[src/rtl/t05_spi_flash_reader.sv]
// t05_spi_flash_reader
//   SPI mode-0 master that streams the raw input file out of serial flash.
//   Sends a READ command plus a 24-bit address on mosi. It then shifts miso
//   into bytes (MSB first) and hands each byte to the downstream histogram
//   stage over a valid/ready handshake. At a byte boundary, sclk is parked
//   low while the consumer still holds an unaccepted byte, so data is never
//   overwritten.
//
//   Optional macro T05_SPI_FAST_READ_EN: when defined, the command byte is
//   FAST READ (0x0B). Eight dummy sclk cycles with mosi=0 are then inserted
//   between the address and the data phase. When it is undefined, plain
//   READ (0x03) is used and no dummy phase exists.
//
// Ports
//   hwclk        system clock, rising edge
//   reset        synchronous active-high reset
//   start        one-cycle request, honoured only while idle
//   start_addr   first flash byte address, latched on accepted start
//   byte_count   number of bytes to read, latched on accepted start
//   sclk         SPI clock, idles low
//   cs_n         flash chip select, active low
//   mosi         command/address serial out, MSB first
//   miso         flash serial data in
//   rd_data      assembled byte
//   rd_valid     rd_data holds an unconsumed byte
//   rd_ready     consumer accepts rd_data when rd_valid && rd_ready
//   busy         high from accepted start until done
//   done         one-cycle pulse at end of transfer
module t05_spi_flash_reader #(
    parameter int CLK_DIV = 2,
    parameter int ADDR_W  = 24,
    parameter int CNT_W   = 24
) (
    input  logic              hwclk,
    input  logic              reset,
    input  logic              start,
    input  logic [ADDR_W-1:0] start_addr,
    input  logic [CNT_W-1:0]  byte_count,
    output logic              sclk,
    output logic              cs_n,
    output logic              mosi,
    input  logic              miso,
    output logic [7:0]        rd_data,
    output logic              rd_valid,
    input  logic              rd_ready,
    output logic              busy,
    output logic              done
);

    localparam int TX_W  = 8 + ADDR_W;
    localparam int DIV_W = (CLK_DIV > 1) ? $clog2(CLK_DIV) : 1;
    localparam int BIT_W = $clog2(((ADDR_W > 8) ? ADDR_W : 8) + 1);

    localparam logic [DIV_W-1:0] DIV_MAX       = DIV_W'(CLK_DIV - 1);
    localparam logic [BIT_W-1:0] LAST_BYTE_BIT = BIT_W'(7);
    localparam logic [BIT_W-1:0] LAST_ADDR_BIT = BIT_W'(ADDR_W - 1);

`ifdef T05_SPI_FAST_READ_EN
    localparam logic [7:0] CMD_BYTE = 8'h0B;
`else
    localparam logic [7:0] CMD_BYTE = 8'h03;
`endif

    typedef enum logic [2:0] {
        IDLE,
        CMD,
        ADDR,
        DATA,
        HOLD,
        FINISH
`ifdef T05_SPI_FAST_READ_EN
        , DUMMY
`endif
    } state_t;

    state_t state, state_next;

    logic [DIV_W-1:0] div_cnt;
    logic [BIT_W-1:0] bit_cnt;
    logic [CNT_W-1:0] remaining;
    logic [TX_W-1:0]  tx_sr;
    logic [7:0]       rx_sr;

    logic active;
    logic div_tick;
    logic sclk_rise;
    logic sclk_fall;
    logic next_selected;

    // Next-state logic. The sclk edge strobes are decoded from the divider,
    // and they exist only in the states that toggle sclk.
    always_comb begin
        state_next = state;
        active     = 1'b0;
        div_tick   = 1'b0;
        sclk_rise  = 1'b0;
        sclk_fall  = 1'b0;

        active = (state == CMD) || (state == ADDR) || (state == DATA)
`ifdef T05_SPI_FAST_READ_EN
                 || (state == DUMMY)
`endif
                 ;
        div_tick  = active && (div_cnt == DIV_MAX);
        sclk_rise = div_tick && !sclk;
        sclk_fall = div_tick && sclk;

        case (state)
            IDLE: begin
                if (start) state_next = CMD;
            end
            CMD: begin
                if (sclk_fall && (bit_cnt == LAST_BYTE_BIT)) state_next = ADDR;
            end
            ADDR: begin
                if (sclk_fall && (bit_cnt == LAST_ADDR_BIT)) begin
                    if (remaining == '0)
                        state_next = FINISH;
                    else
`ifdef T05_SPI_FAST_READ_EN
                        state_next = DUMMY;
`else
                        state_next = DATA;
`endif
                end
            end
`ifdef T05_SPI_FAST_READ_EN
            DUMMY: begin
                if (sclk_fall && (bit_cnt == LAST_BYTE_BIT)) state_next = DATA;
            end
`endif
            DATA: begin
                // The final byte always ends the transfer, even if the
                // consumer has not taken it yet. rd_valid simply persists.
                if (sclk_fall && (bit_cnt == LAST_BYTE_BIT)) begin
                    if (remaining == '0)
                        state_next = FINISH;
                    else if (rd_valid && !rd_ready)
                        state_next = HOLD;
                end
            end
            HOLD: begin
                if (rd_valid && rd_ready) state_next = DATA;
            end
            FINISH: begin
                state_next = IDLE;
            end
            default: begin
                state_next = IDLE;
            end
        endcase
    end

    // State register. cs_n, busy and done are registered decodes of the
    // next state, so they change on the same edge as the state.
    always_ff @(posedge hwclk) begin
        if (reset) begin
            state <= IDLE;
            cs_n  <= 1'b1;
            busy  <= 1'b0;
            done  <= 1'b0;
        end else begin
            state <= state_next;
            cs_n  <= (state_next == IDLE) || (state_next == FINISH);
            busy  <= (state_next != IDLE) && (state_next != FINISH);
            done  <= (state_next == FINISH);
        end
    end

    assign next_selected = (state_next == CMD) || (state_next == ADDR);

    // Bit timing, handshake and byte capture.
    always_ff @(posedge hwclk) begin
        if (reset) begin
            sclk      <= 1'b0;
            mosi      <= 1'b0;
            div_cnt   <= '0;
            bit_cnt   <= '0;
            remaining <= '0;
            rd_data   <= 8'h00;
            rd_valid  <= 1'b0;
        end else begin
            // Acceptance clears rd_valid. A capture in the same cycle
            // overrides this below, so the new byte wins.
            if (rd_valid && rd_ready) rd_valid <= 1'b0;

            if (state == IDLE) begin
                sclk    <= 1'b0;
                div_cnt <= '0;
                bit_cnt <= '0;
                if (start) begin
                    remaining <= byte_count;
                    mosi      <= CMD_BYTE[7];
                end
            end else if (active) begin
                div_cnt <= div_tick ? '0 : div_cnt + DIV_W'(1);

                if (sclk_rise) begin
                    sclk <= 1'b1;
                    if ((state == DATA) && (bit_cnt == LAST_BYTE_BIT)) begin
                        rd_data   <= {rx_sr[6:0], miso};
                        rd_valid  <= 1'b1;
                        remaining <= remaining - CNT_W'(1);
                    end
                end

                if (sclk_fall) begin
                    sclk <= 1'b0;
                    if ((state_next != state) || (bit_cnt == LAST_BYTE_BIT && state == DATA))
                        bit_cnt <= '0;
                    else
                        bit_cnt <= bit_cnt + BIT_W'(1);
                    mosi <= next_selected ? tx_sr[TX_W-2] : 1'b0;
                end
            end else begin
                // HOLD and FINISH: park sclk low and freeze the divider.
                sclk    <= 1'b0;
                div_cnt <= '0;
            end
        end
    end

    // Shift registers. These are pure data paths and have no reset.
    always_ff @(posedge hwclk) begin
        if ((state == IDLE) && start)
            tx_sr <= {CMD_BYTE, start_addr};
        else if (sclk_fall)
            tx_sr <= tx_sr << 1;

        if (sclk_rise && (state == DATA))
            rx_sr <= {rx_sr[6:0], miso};
    end

endmodule

[config.mk]
export PLATFORM = asap7
export DESIGN_NAME = t05_spi_flash_reader
export DESIGN_NICKNAME = d
export VERILOG_FILES = /design/src/rtl/t05_spi_flash_reader.sv
export SDC_FILE = /design/constraint.sdc
export NUM_CORES = 1
export LEC_CHECK = 0
export ABC_AREA = 1
export ABC_CLOCK_PERIOD_IN_PS = 400
export BUFFER_PORTS_ARGS = -buffer_cell BUFx3_ASAP7_75t_R
export CORE_MARGIN = 2.5
export CORE_UTILIZATION = 45
export CORNER = TC
export CTS_CLUSTER_SIZE = 28
export DETAILED_ROUTE_END_ITERATION = 8
export PLACE_DENSITY = 0.66
export SYNTH_ARGS = -nofsm -noshare
export SYNTH_HDL_FRONTEND = slang
export SYNTH_SLANG_ARGS = --single-unit
[constraint.sdc]
# times in ps, capacitances in fF
create_clock -name hwclk -period 400 [get_ports hwclk]
set_clock_uncertainty 5 [all_clocks]
set_input_delay 20 -clock hwclk [delete_from_list [all_inputs] [get_ports hwclk]]
set_output_delay 20 -clock hwclk [all_outputs]
set_load 0.5 [all_outputs]
After elaboration in Yosys (flattened, before gate mapping)
Index checks and enable logic that the tools add are counted. W data, S select, Z words.

Add/subtract/negate cells: 3. Multipliers: 0. Divide/modulo/power cells: 0. Magnitude comparators: 0. Equality and inequality tests: 12. Shift-type cells: 0. Muxes and demuxes: 27. Bitwise operators: 2. Reductions and logical operators: 34.

Operators by type and width (number): $mux W24 (7); $logic_not A24 Y1 (1); $mux W3 (8); $sub A24 B1 Y24 const B (1); $pmux W3 S5 (1); $logic_and A1 B1 Y1 (11); $mux W1 (10); $reduce_bool A2 Y1 (5); $eq A3 B2 Y1 const B (3); $reduce_and A4 Y1 (2); $reduce_or A4 Y1 (2); $eq A3 B1 Y1 const B (2); $eq A3 B3 Y1 const B (2); $logic_not A3 Y1 (2); $add A5 B1 Y5 const B (1); $eq A5 B3 Y1 const B (1); $eq A5 B5 Y1 const B (1); $logic_or A1 B1 Y1 (5); $mux W5 (1); $ne A3 B3 Y1 (1); $ne A3 B3 Y1 const B (1); $reduce_and A3 Y1 (1); $reduce_bool A3 Y1 (1); $logic_not A1 Y1 (2); other kinds (5) (6).

Register bits: 85. Bits in latches: 0. Memory bits (writable): 0. ROM bits: 0. Input bits: 53. Output and inout bits: 14. Logic and storage cells: 92. Memories: 0.

Longest topological paths before layout
Gate-level depths: netlist of run 1.

Depth after elaboration: 14. Gate-level depth with buffers: 13. Depth with buffers taken out: 13.

Worst setup path after synthesis of run 1
Ideal clock, no wire load.

Path type: register -> register. Start point: register state[0]. End point: register remaining[20]. Library setup time: 21.5 ps. Data arrival time: 303.5 ps. Required time: 373.5 ps. Path slack: 70.0 ps. Stages on the path, launching flop included: 12. Buffers on the path: 2. Period minus slack after synthesis: 330.0 ps. Cells stage by stage: DFFHQNx1 > INVx4 > OAI21x1 > NOR2x2 > AND3x1 > BUFx3 > AND2x4 > NOR2x2 > INVx3 > BUFx6f > AO21x1 > AOI21x1.

Cells in the longest elaborated chain, start to end: 7. Elaborated cells on any way between the ends: 15. Classes of those cells: 4 x eq/ne; 1 x mux; 10 x reduce/logical.

Ends and longest elaborated chain: start: declaration (RTL line 76) `state_t state, state_next;`; start signal: assignment (RTL line 163) `state <= state_next;`; $eq A3 B1 Y1 or $eq A3 B2 Y1 (tied branches) (RTL line 99) `active = (state == CMD) || (state == ADDR) || (state == DATA)`; $logic_or A1 B1 Y1 (2 in series) (RTL line 99); $logic_and A1 B1 Y1 (RTL line 104) `div_tick = active && (div_cnt == DIV_MAX);`; $logic_and A1 B1 Y1 (RTL line 105) `sclk_rise = div_tick && !sclk;`; $reduce_bool A2 Y1 (no source line); $reduce_and A4 Y1 (no source line); end signal: assignment (RTL line 192) `remaining <= byte_count;`; end signal: assignment (RTL line 203) `remaining <= remaining - CNT_W'(1);`; end: declaration (RTL line 80) `logic [CNT_W-1:0] remaining;`.

Several ways; a longest one is shown, not always the timed one. A chain may end at the register's enable or synchronous reset.

Worst setup path in the final report of run 1
Start point: register state[0]. End point: register remaining[14].

Same word-level chain as after synthesis.

==> results of run 1 <==
-- registers in the layout (all words and copies together), names as in the netlist, 3 cells and up --
register	count
state	3
bit_cnt	5
rx_sr	7
rd_data	8
remaining	24
tx_sr	31
-- layout make-up --
class | instances | area (um^2) | share of cell area
Multi-Input combinational cell | 342 | 34.9 | 0.432
Sequential cell | 85 | 24.8 | 0.307
Timing Repair Buffer | 167 | 13.4 | 0.165
Clock buffer | 13 | 1.39 | 0.0171
Inverter | 78 | 3.60 | 0.0446
Clock inverter | 3 | 0.219 | 0.00271
Tap cell | 86 | 2.51 | 0.0310
-- worst paths after layout --
check	startpoint	end	slack [ps]	cells after the start
worst max register to register	state[0]	remaining[14]	15	10
worst min register to register	tx_sr[28]	tx_sr[28]	47	1
worst max-delay path	state[0]	remaining[14]	15	10
worst min-delay path	byte_count[11]	remaining[11]	3	5
-- metal layers --
metal / wire [um] / share of wire / global-route usage / vias up
M6: 0 / 0 / 0 / 0
M7: 0 / 0 / 0 / -
M1: - / - / - / 2082
M5: 84 / 0.060 / 0.0287 / 0
M2: 562 / 0.40 / 0.134 / 2665
M4: 138 / 0.098 / 0.0249 / 56
M3: 620 / 0.44 / 0.106 / 257
-- cell usage after synthesis --
library cell / number / area (um^2)
DFFHQNx1: 85 / 24.8
AO21x1: 70 / 6.12
INVx1: 69 / 3.02
NAND2x1: 46 / 4.02
NOR2x1: 46 / 4.02
OA21x2: 32 / 3.27
AOI21x1: 27 / 3.15
BUFx2: 24 / 1.75
AND3x1: 21 / 1.84
AO32x1: 16 / 1.87
AND2x2: 14 / 1.22
OAI21x1: 14 / 1.63
OA211x2: 12 / 1.40
AO221x1: 7 / 1.02
INVx2: 6 / 0.350
NAND2x2: 5 / 0.729
NOR2x2: 5 / 0.729
NOR3x1: 5 / 0.802
XOR2x2: 4 / 0.642
BUFx3: 3 / 0.262
OAI22x1: 3 / 0.437
OR3x1: 3 / 0.262
AND4x1: 2 / 0.204
AOI22x1: 2 / 0.292
INVx3: 2 / 0.146
XNOR2x2: 2 / 0.321
AND2x4: 1 / 0.146
AO21x2: 1 / 0.102
AO22x1: 1 / 0.131
AOI211x1: 1 / 0.175
BUFx6f: 1 / 0.146
INVx4: 1 / 0.0875
NOR3x2: 1 / 0.292
OR4x1: 1 / 0.102
-- worst max-delay path: stages, from the launching register on --
cell and delay (ps):
DFFHQNx1 79, INVx4 20, OAI21x1 35, NOR2x2 25, AND3x1 25, AND2x4 28
NOR2x2 39, INVx3 41, AO21x1 36, AOI21x1 12, BUFx2 21
-- cell families (layout without fill, tap and decap cells) --
group	count (synthesis)	after routing	synth area share
xor+xnor	6	6	0.0147
buf+inv	106	261	0.0880
compound gates	186	186	0.299
simple gates	150	150	0.220
flops	85	85	0.379
-- power groups by stage --
stage | registers (mW) | clock network (mW) | logic, mW
4_1_cts | 0.291 | 0.151 | 0.146
6_report | 0.291 | 0.150 | 0.146
3_5_place_dp | 0.301 | 0 | 0.128
2_1_floorplan | 0.300 | 0 | 0.106
5_1_grt | 0.292 | 0.158 | 0.154
3_3_place_gp | 0.301 | 0 | 0.126
==> flow_summary.ini, run 1 <==
[placed_design]
placed_area_um2 = 72.6
dp_slack_ps = 23.4
portBuffers = 66
globalplace.congestion = 0.532
hpwl_um = 985
place_inst = 668

[cts]
cts.repair.resized = 0
ctsHoldBuffers = 88
clock_path_buffers = 2
cts_sinks = 85
ctsHtreeMaxLevel = 3
clkTransAtPathRegs_ps = 25
worstSkewPairLatency_ps = 65
cts_root_buf = BUFx4
postCtsSetupBuffers = 0
cts_tree = done
cts_buffers = 9

[finish]
finalNonFillerCells = 774
layout_commonest_cell = BUFx2
layout.nets = 736
fin_util = 0.580
area_delta_synth_final_pct = 23.4
drive_gt1_frac = 0.391
post-route-cell-area_um2 = 80.8
fill_cells = 738
most-common-layout-cells = 92 x BUFx2, 85 x DFFHQNx1, 76 x BUFx3, 70 x AO21x1, 69 x INVx1
diodes = 0

[synthesis]
synth_fp_nets = 586
yosysWarnings = 1
synth_seq_area_share = 0.379
syn_area_per_cell_um2 = 0.123
syn_inst = 533
synth_seq_cells = 85
synth_cell_type_count = 34
syn_area_um2 = 65.5

[global_routing]
grt_pass1_vias = 4838
grt_remaining_overflow = 0
grt_max_degree = 34
grt_usage = 0.0597
grt_pass1_wl_mm = 2.26

[job]
maxCapViolations = 0

[die]
fp-row-count = 43
die_area_um2 = 291
die_h_um = 17.1
start_util = 0.470
ioPinCount = 67
core_um2 = 139
die_w_um = 17.1

[timing]
hold_slack_ps = 2.69
slew_violations = 0
setup_ws_ps = 15.4
fmax_mhz = 2600
setup_viol = 0
period_needed_ps = 385
slew-limit-headroom = 0.508
fin_crit_sh = 0.961
tightestPinTransition_ps = 157
hold_violations = 0
rsz0062_at_grt = no
finalSetupTns_ps = 0

[setup_path]
crit_path_start_kind = register
crit_required_ps = 450
crit_fanout = 16
critPathKind = reg -> reg
cp.arrival_ps = 434
crit_path_end_kind = register

[power]
leakage_nw = 70.4
powerDensity_nw_per_um2 = 7260
combPwrFrac = 0.249
p_sw_mw = 0.171
power_frac_seq = 0.496
fin_total_pwr_mw = 0.587
swShare = 0.292
internal_power_mw = 0.415
p_clk_frac = 0.255
vdd_drop_max_mv = 3.23

[routing]
drc = 0
vias = 5060
routed_wl_mm = 1.41
first_iter_violations = 133
post_drt_wl_per_cell_um = 1.82
viasPerCell = 6.54
ant_nets = 0
firstDrtPassIters = 4

[outcome]
status = complete, no violations

[hold_path]
hold_class = in -> reg
Note: power is estimated with default switching activity, not from simulation.
==> inputs of run 2 (changes only) <==
--- a/config.mk
+++ b/config.mk
@@ -6,5 +6,4 @@
 export NUM_CORES = 1
 export LEC_CHECK = 0
-export ABC_AREA = 1
 export ABC_CLOCK_PERIOD_IN_PS = 400
 export BUFFER_PORTS_ARGS = -buffer_cell BUFx3_ASAP7_75t_R
@@ -15,4 +14,5 @@
 export DETAILED_ROUTE_END_ITERATION = 8
 export PLACE_DENSITY = 0.66
+export SETUP_SLACK_MARGIN = 20.0
 export SYNTH_ARGS = -nofsm -noshare
 export SYNTH_HDL_FRONTEND = slang
==> constraint.sdc (replaced) <==
# times in ps, capacitances in fF
create_clock -name hwclk -period 400 [get_ports hwclk]
set_clock_uncertainty 5 [all_clocks]
set_input_delay 60 -clock hwclk [delete_from_list [all_inputs] [get_ports hwclk]]
set_output_delay 60 -clock hwclk [all_outputs]
set_load 0.5 [all_outputs]
==> run 2 against run 1 <==
Against the previous run:
- non-clock buffer count is 86 lower
- worst setup slack better by 18 ps
- synthesized cell count decreased by 0.19%
- flip-flop and latch count did not move
- register-to-register slack improved by 18 ps
- synthesized area grew 0.29%
- cell area shrank 7.8%
==> flow_summary.ini, run 2 <==
[outcome]
status = complete, no violations

[synthesis]
synth_compound_area_frac = 0.275
synth_seq_area_share = 0.377
syn_area_per_cell_um2 = 0.123
synth_cell_type_count = 35
yosysMostFrequentCell = DFFHQNx1
ys.flop_type = DFFHQNx1
synth.top_cell.area_share = 0.377
syn_area_um2 = 65.7
synth_fp_nets = 585
yosys.area_share.simple = 0.252
synth_seq_cells = 85
synth_area_leaders = DFFHQNx1 38%, AO21x1 8.4%, NAND2x1 8.0%, OA211x2 6.7%, INVx1 4.4%
synth-xor-area-share = 0.00733
synthAdderAreaFrac = 0
syn_inst = 532
yosysWarnings = 1
yosysTopAreaCell = DFFHQNx1
synth_comb_area_leader = compound AO/OA/AOI/OAI gates
async_flop_share = 0
yosys-top-cells-count = 85 x DFFHQNx1, 66 x INVx1, 63 x AO21x1, 60 x NAND2x1, 38 x OA211x2

[setup_path]
crit_path_end_kind = register
critPathKind = reg -> reg
path_cells = AND5x1 > AND4x2 > AND3x4 > AND3x1 > AOI221x1 > AND3x1 > OR3x1
r2r_start = remaining[3]
worstRegToRegCells = 7
max_stage_delay_ps = 74
crit_required_ps = 460
crit_slowest_cell = DFFHQNx1
cp.arrival_ps = 427
crit_path_start_kind = register
reg2reg_slack_ps = 34
r2r_end = cs_n
crit_top_cell = AND3x1
crit_fanout = 7

[cts]
clkTransAtPathRegs_ps = 27
cts.repair.resized = 0
postCtsSetupBuffers = 0
cts_tree = done
clock_path_buffers = 2
worstSkewPairLatency_ps = 66
cts_buffers = 9
ctsHoldBuffers = 0
ctsHtreeMaxLevel = 3
cts_root_buf = BUFx4
cts_sinks = 85

[finish]
multi_input_area_um2 = 35.1
layout.nets = 641
most-common-layout-cells = 85 x DFFHQNx1, 80 x BUFx3, 66 x INVx1, 63 x AO21x1, 60 x NAND2x1
seqCellArea_um2 = 24.8
diodes = 0
finalNonFillerCells = 681
largest_registers = tx_sr: 31 flops, remaining: 24 flops, rd_data: 8 flops
area_delta_synth_final_pct = 13.5
fill_cells = 803
post-route-cell-area_um2 = 74.5
largest_reg_flops = 31
layout_commonest_cell = DFFHQNx1
drive_gt1_frac = 0.329
regMostFlops = tx_sr

[placed_design]
dp_slack_ps = 37.0
place_inst = 665
portBuffers = 66
globalplace.congestion = 0.581
hpwl_um = 988
placed_area_um2 = 72.5

[timing]
tightestPinTransition_ps = 157
slew_violations = 0
fmax_mhz = 2730
rsz0062_at_grt = no
hold_violations = 0
finalSetupTns_ps = 0
fin_crit_sh = 0.915
setup_ws_ps = 33.8
period_needed_ps = 366
setup_viol = 0
slew-limit-headroom = 0.510

[die]
die_w_um = 17.1
fp-row-count = 44
die_h_um = 17.1
die_area_um2 = 292
ioPinCount = 67
core_um2 = 143
start_util = 0.459

[routing]
wl_m2_um = 534
drc = 0
first_iter_violations = 175
viasPerCell = 7.02
wl_m3_um = 579
vias = 4784
ant_nets = 0
post_drt_wl_per_cell_um = 1.99
routed_wl_mm = 1.35
dr_wl_m4_um = 172
firstDrtPassIters = 4

[power]
leakage_nw = 65.2
vdd_drop_max_mv = 2.11
powerDensity_nw_per_um2 = 7950

[hold_path]
hold_class = in -> reg
min_to = tx_sr[6]
hold_depth = 2
holdCritStartpoint = start_addr[6]

[global_routing]
grt_pass1_vias = 4472
grt_max_degree = 32
grt_pass1_wl_mm = 2.14
grt_remaining_overflow = 0
grt_usage = 0.0568

[job]
maxCapViolations = 0
## run 2: worst max-delay path, delay by kind of cell, from the launching register on
family	cells	cell delay, ps
AO/OA/AOI/OAI	1	42
AND/OR/NAND/NOR	6	241
flip-flops	1	74
## run 2: layer usage
layer	vias up	GRT usage	share of wire
M3	267	0.0990	0.43
M6	0	0	0
M7	-	0	0
M2	2510	0.126	0.39
M1	1952	-	-
M4	55	0.0315	0.13
M5	0	0.0229	0.050
## run 2: worst max path at each step
stage | from | to | depth (start not counted)
after floorplan | bit_cnt[0] | cs_n | 8
after global placement | remaining[3] | cs_n | 7
after detailed placement | bit_cnt[0] | cs_n | 7
after CTS | bit_cnt[0] | cs_n | 7
after global routing | bit_cnt[0] | cs_n | 7
final | remaining[3] | cs_n | 7
## run 2: area by class of cell
class	instances	area share
timing repair buffer	81	0.0959
clock inverter	4	0.00724
tap	88	0.0344
multi-input combinational	345	0.471
inverter	66	0.0387
sequential	85	0.333
clock buffer	12	0.0202
## run 2: kinds of logic (layout without fill, tap and decap cells)
| group | Yosys count | in the layout |
|---|---|---|
| buffers and inverters | 102 | 163 |
| and+or+nand+nor | 175 | 175 |
| AOI/OAI and AO/OA | 167 | 167 |
| DFF | 85 | 85 |
| xor gates and xnor gates | 3 | 3 |
## run 2: per-stage QoR
stage	hold slack, ps	util	power, mW
2_1_floorplan	51.0	-	0.415
5_1_grt	0.261	0.521	0.611
6_report	4.66	0.521	0.592
3_5_place_dp	53.5	0.507	0.439
4_1_cts	2.03	0.521	0.596
3_3_place_gp	53.1	0.507	0.437
## run 2: report_power, final
group	leakage (nW)	switching, mW	internal, mW
clock	2.30	0.0888	0.0751
combinational	44.0	0.0616	0.0731
sequential	18.9	0.0164	0.277
total	65.2	0.167	0.425
==> inputs of run 3 (changes only) <==
ABC_AREA = 1   (was default)
ABC_CLOCK_PERIOD_IN_PS = 380   (was 400)
clock period = 380 ps   (was 400 ps; I/O delays follow)
==> run 3 against run 2 <==
Against the previous run:
- die area down 0.21%
- sequential power rose by 4%
- register-to-register slack better by 5 ps
- sequential share of layout area is 0.12 points lower
- utilization up 1.7 points
- final cell count increased by 1.5%
- clock power fell by 9%
- first-iteration DRC count decreased by 13%
- maximum frequency up 7.2%
- worst setup slack better by 4.7 ps
- flip-flop and latch count stayed put
- critical path depth is 3 higher
==> flow_summary.ini, run 3 (synthesized netlist as in run 1, its figures left out) <==
[placed_design]
portBuffers = 66
globalplace.congestion = 0.521
hpwl_um = 968
place_inst = 669
dp_slack_ps = 21.1
placed_area_um2 = 72.7

[timing]
hold_slack_ps = 5.76
setup_ws_ps = 38.6
period_needed_ps = 341
slew_violations = 0
slew-limit-headroom = 0.516
hold_violations = 0
fmax_mhz = 2930
tightestPinTransition_ps = 155
finalSetupTns_ps = 0
fin_crit_sh = 0.899
setup_viol = 0
rsz0062_at_grt = no

[cts]
cts_buffers = 9
ctsHtreeMaxLevel = 3
cts_tree = done
clock_path_buffers = 2
clkTransAtPathRegs_ps = 26
cts_sinks = 85
cts_root_buf = BUFx4
worstSkewPairLatency_ps = 65

[routing]
drc = 0
routed_wl_mm = 1.31
first_iter_violations = 152
vias = 4561
ant_nets = 0
post_drt_wl_per_cell_um = 1.90
wl_m3_um = 560
wl_m2_um = 548
firstDrtPassIters = 3
dr_wl_m4_um = 134
viasPerCell = 6.60

[power]
powerDensity_nw_per_um2 = 7910
vdd_drop_max_mv = 3.23
leakage_nw = 65.0

[global_routing]
grt_pass1_vias = 4374
grt_pass1_wl_mm = 2.11
grt_max_degree = 34
grt_remaining_overflow = 0
grt_usage = 0.0562

[setup_path]
critPathKind = reg -> reg
crit_top_cell = NOR2x2
crit_buf_inv = 2
crit_slowest_cell = DFFHQNx2
cp.arrival_ps = 397
crit_path_start_kind = register
crit_required_ps = 435
max_stage_delay_ps = 76
crit_family = simple AND/OR/NAND/NOR gates
crit_fanout = 19
path_cells = INVx4 > OAI21x1 > NOR2x2 > AND3x1 > AND2x4 > NOR2x2 > BUFx4f > OA21x2 > AO21x1 > AND2x2
crit_path_end_kind = register

[finish]
finalNonFillerCells = 691
largest_reg_flops = 31
area_delta_synth_final_pct = 14.3
largest_registers = tx_sr: 31 flops, remaining: 24 flops, rd_data: 8 flops
drive_gt1_frac = 0.309
layout.nets = 654
regMostFlops = tx_sr
post-route-cell-area_um2 = 74.8
layout_commonest_cell = DFFHQNx1
most-common-layout-cells = 84 x DFFHQNx1, 82 x BUFx3, 70 x AO21x1, 69 x INVx1
diodes = 0
fill_cells = 808

[die]
die_w_um = 17.1
core_um2 = 139
start_util = 0.470
die_h_um = 17.1
die_area_um2 = 291
ioPinCount = 67
fp-row-count = 43

[job]
maxCapViolations = 0

[outcome]
status = complete, no violations

[hold_path]
hold_class = in -> reg
==> run 3: final timing paths <==
check	startpoint	end	slack [ps]	cells after the start
setup / recovery	state[0]	remaining[8]	39	10
hold / removal	start_addr[0]	tx_sr[0]	6	2
setup reg to reg	state[0]	remaining[8]	39	10
hold reg to reg	tx_sr[27]	tx_sr[27]	47	1
==> run 3: layout make-up <==
cell class / count / area (um^2) / area share
Timing Repair Buffer: 85 / 7.51 / 0.100
Tap cell: 86 / 2.51 / 0.0335
Clock buffer: 12 / 1.22 / 0.0164
Sequential cell: 85 / 24.8 / 0.331
Clock inverter: 3 / 0.248 / 0.00331
Multi-Input combinational cell: 342 / 34.9 / 0.467
Inverter: 78 / 3.60 / 0.0481
==> run 3: through the flow <==
stage	util	total power, mW
global placement	0.522	0.450
floorplan	-	0.427
detailed placement	0.522	0.451
CTS	0.533	0.593
global route	0.538	0.613
finish	0.538	0.592
==> run 3: routing by layer <==
metal | GRT usage | up-vias | part of all wire
M1 | - | 1917 | -
M2 | 0.128 | 2405 | 0.42
M3 | 0.0954 | 183 | 0.43
M4 | 0.0280 | 56 | 0.10
M5 | 0.0259 | 0 | 0.053
M6 | 0 | 0 | 0
M7 | 0 | - | 0
==> run 3: timing repair <==
item                                   CTS  global route
endpoints found under the hold margin    0             1
setup endpoints to repair                0             8
gates resized for setup                  0             2
setup buffers                            0             6
hold buffers                             0             1
==> run 3: power by group <==
group	switching (mW)	total (mW)	internal (mW)
sequential	0.0145	0.306	0.292
combinational	0.0702	0.137	0.0670
clock	0.0901	0.149	0.0587
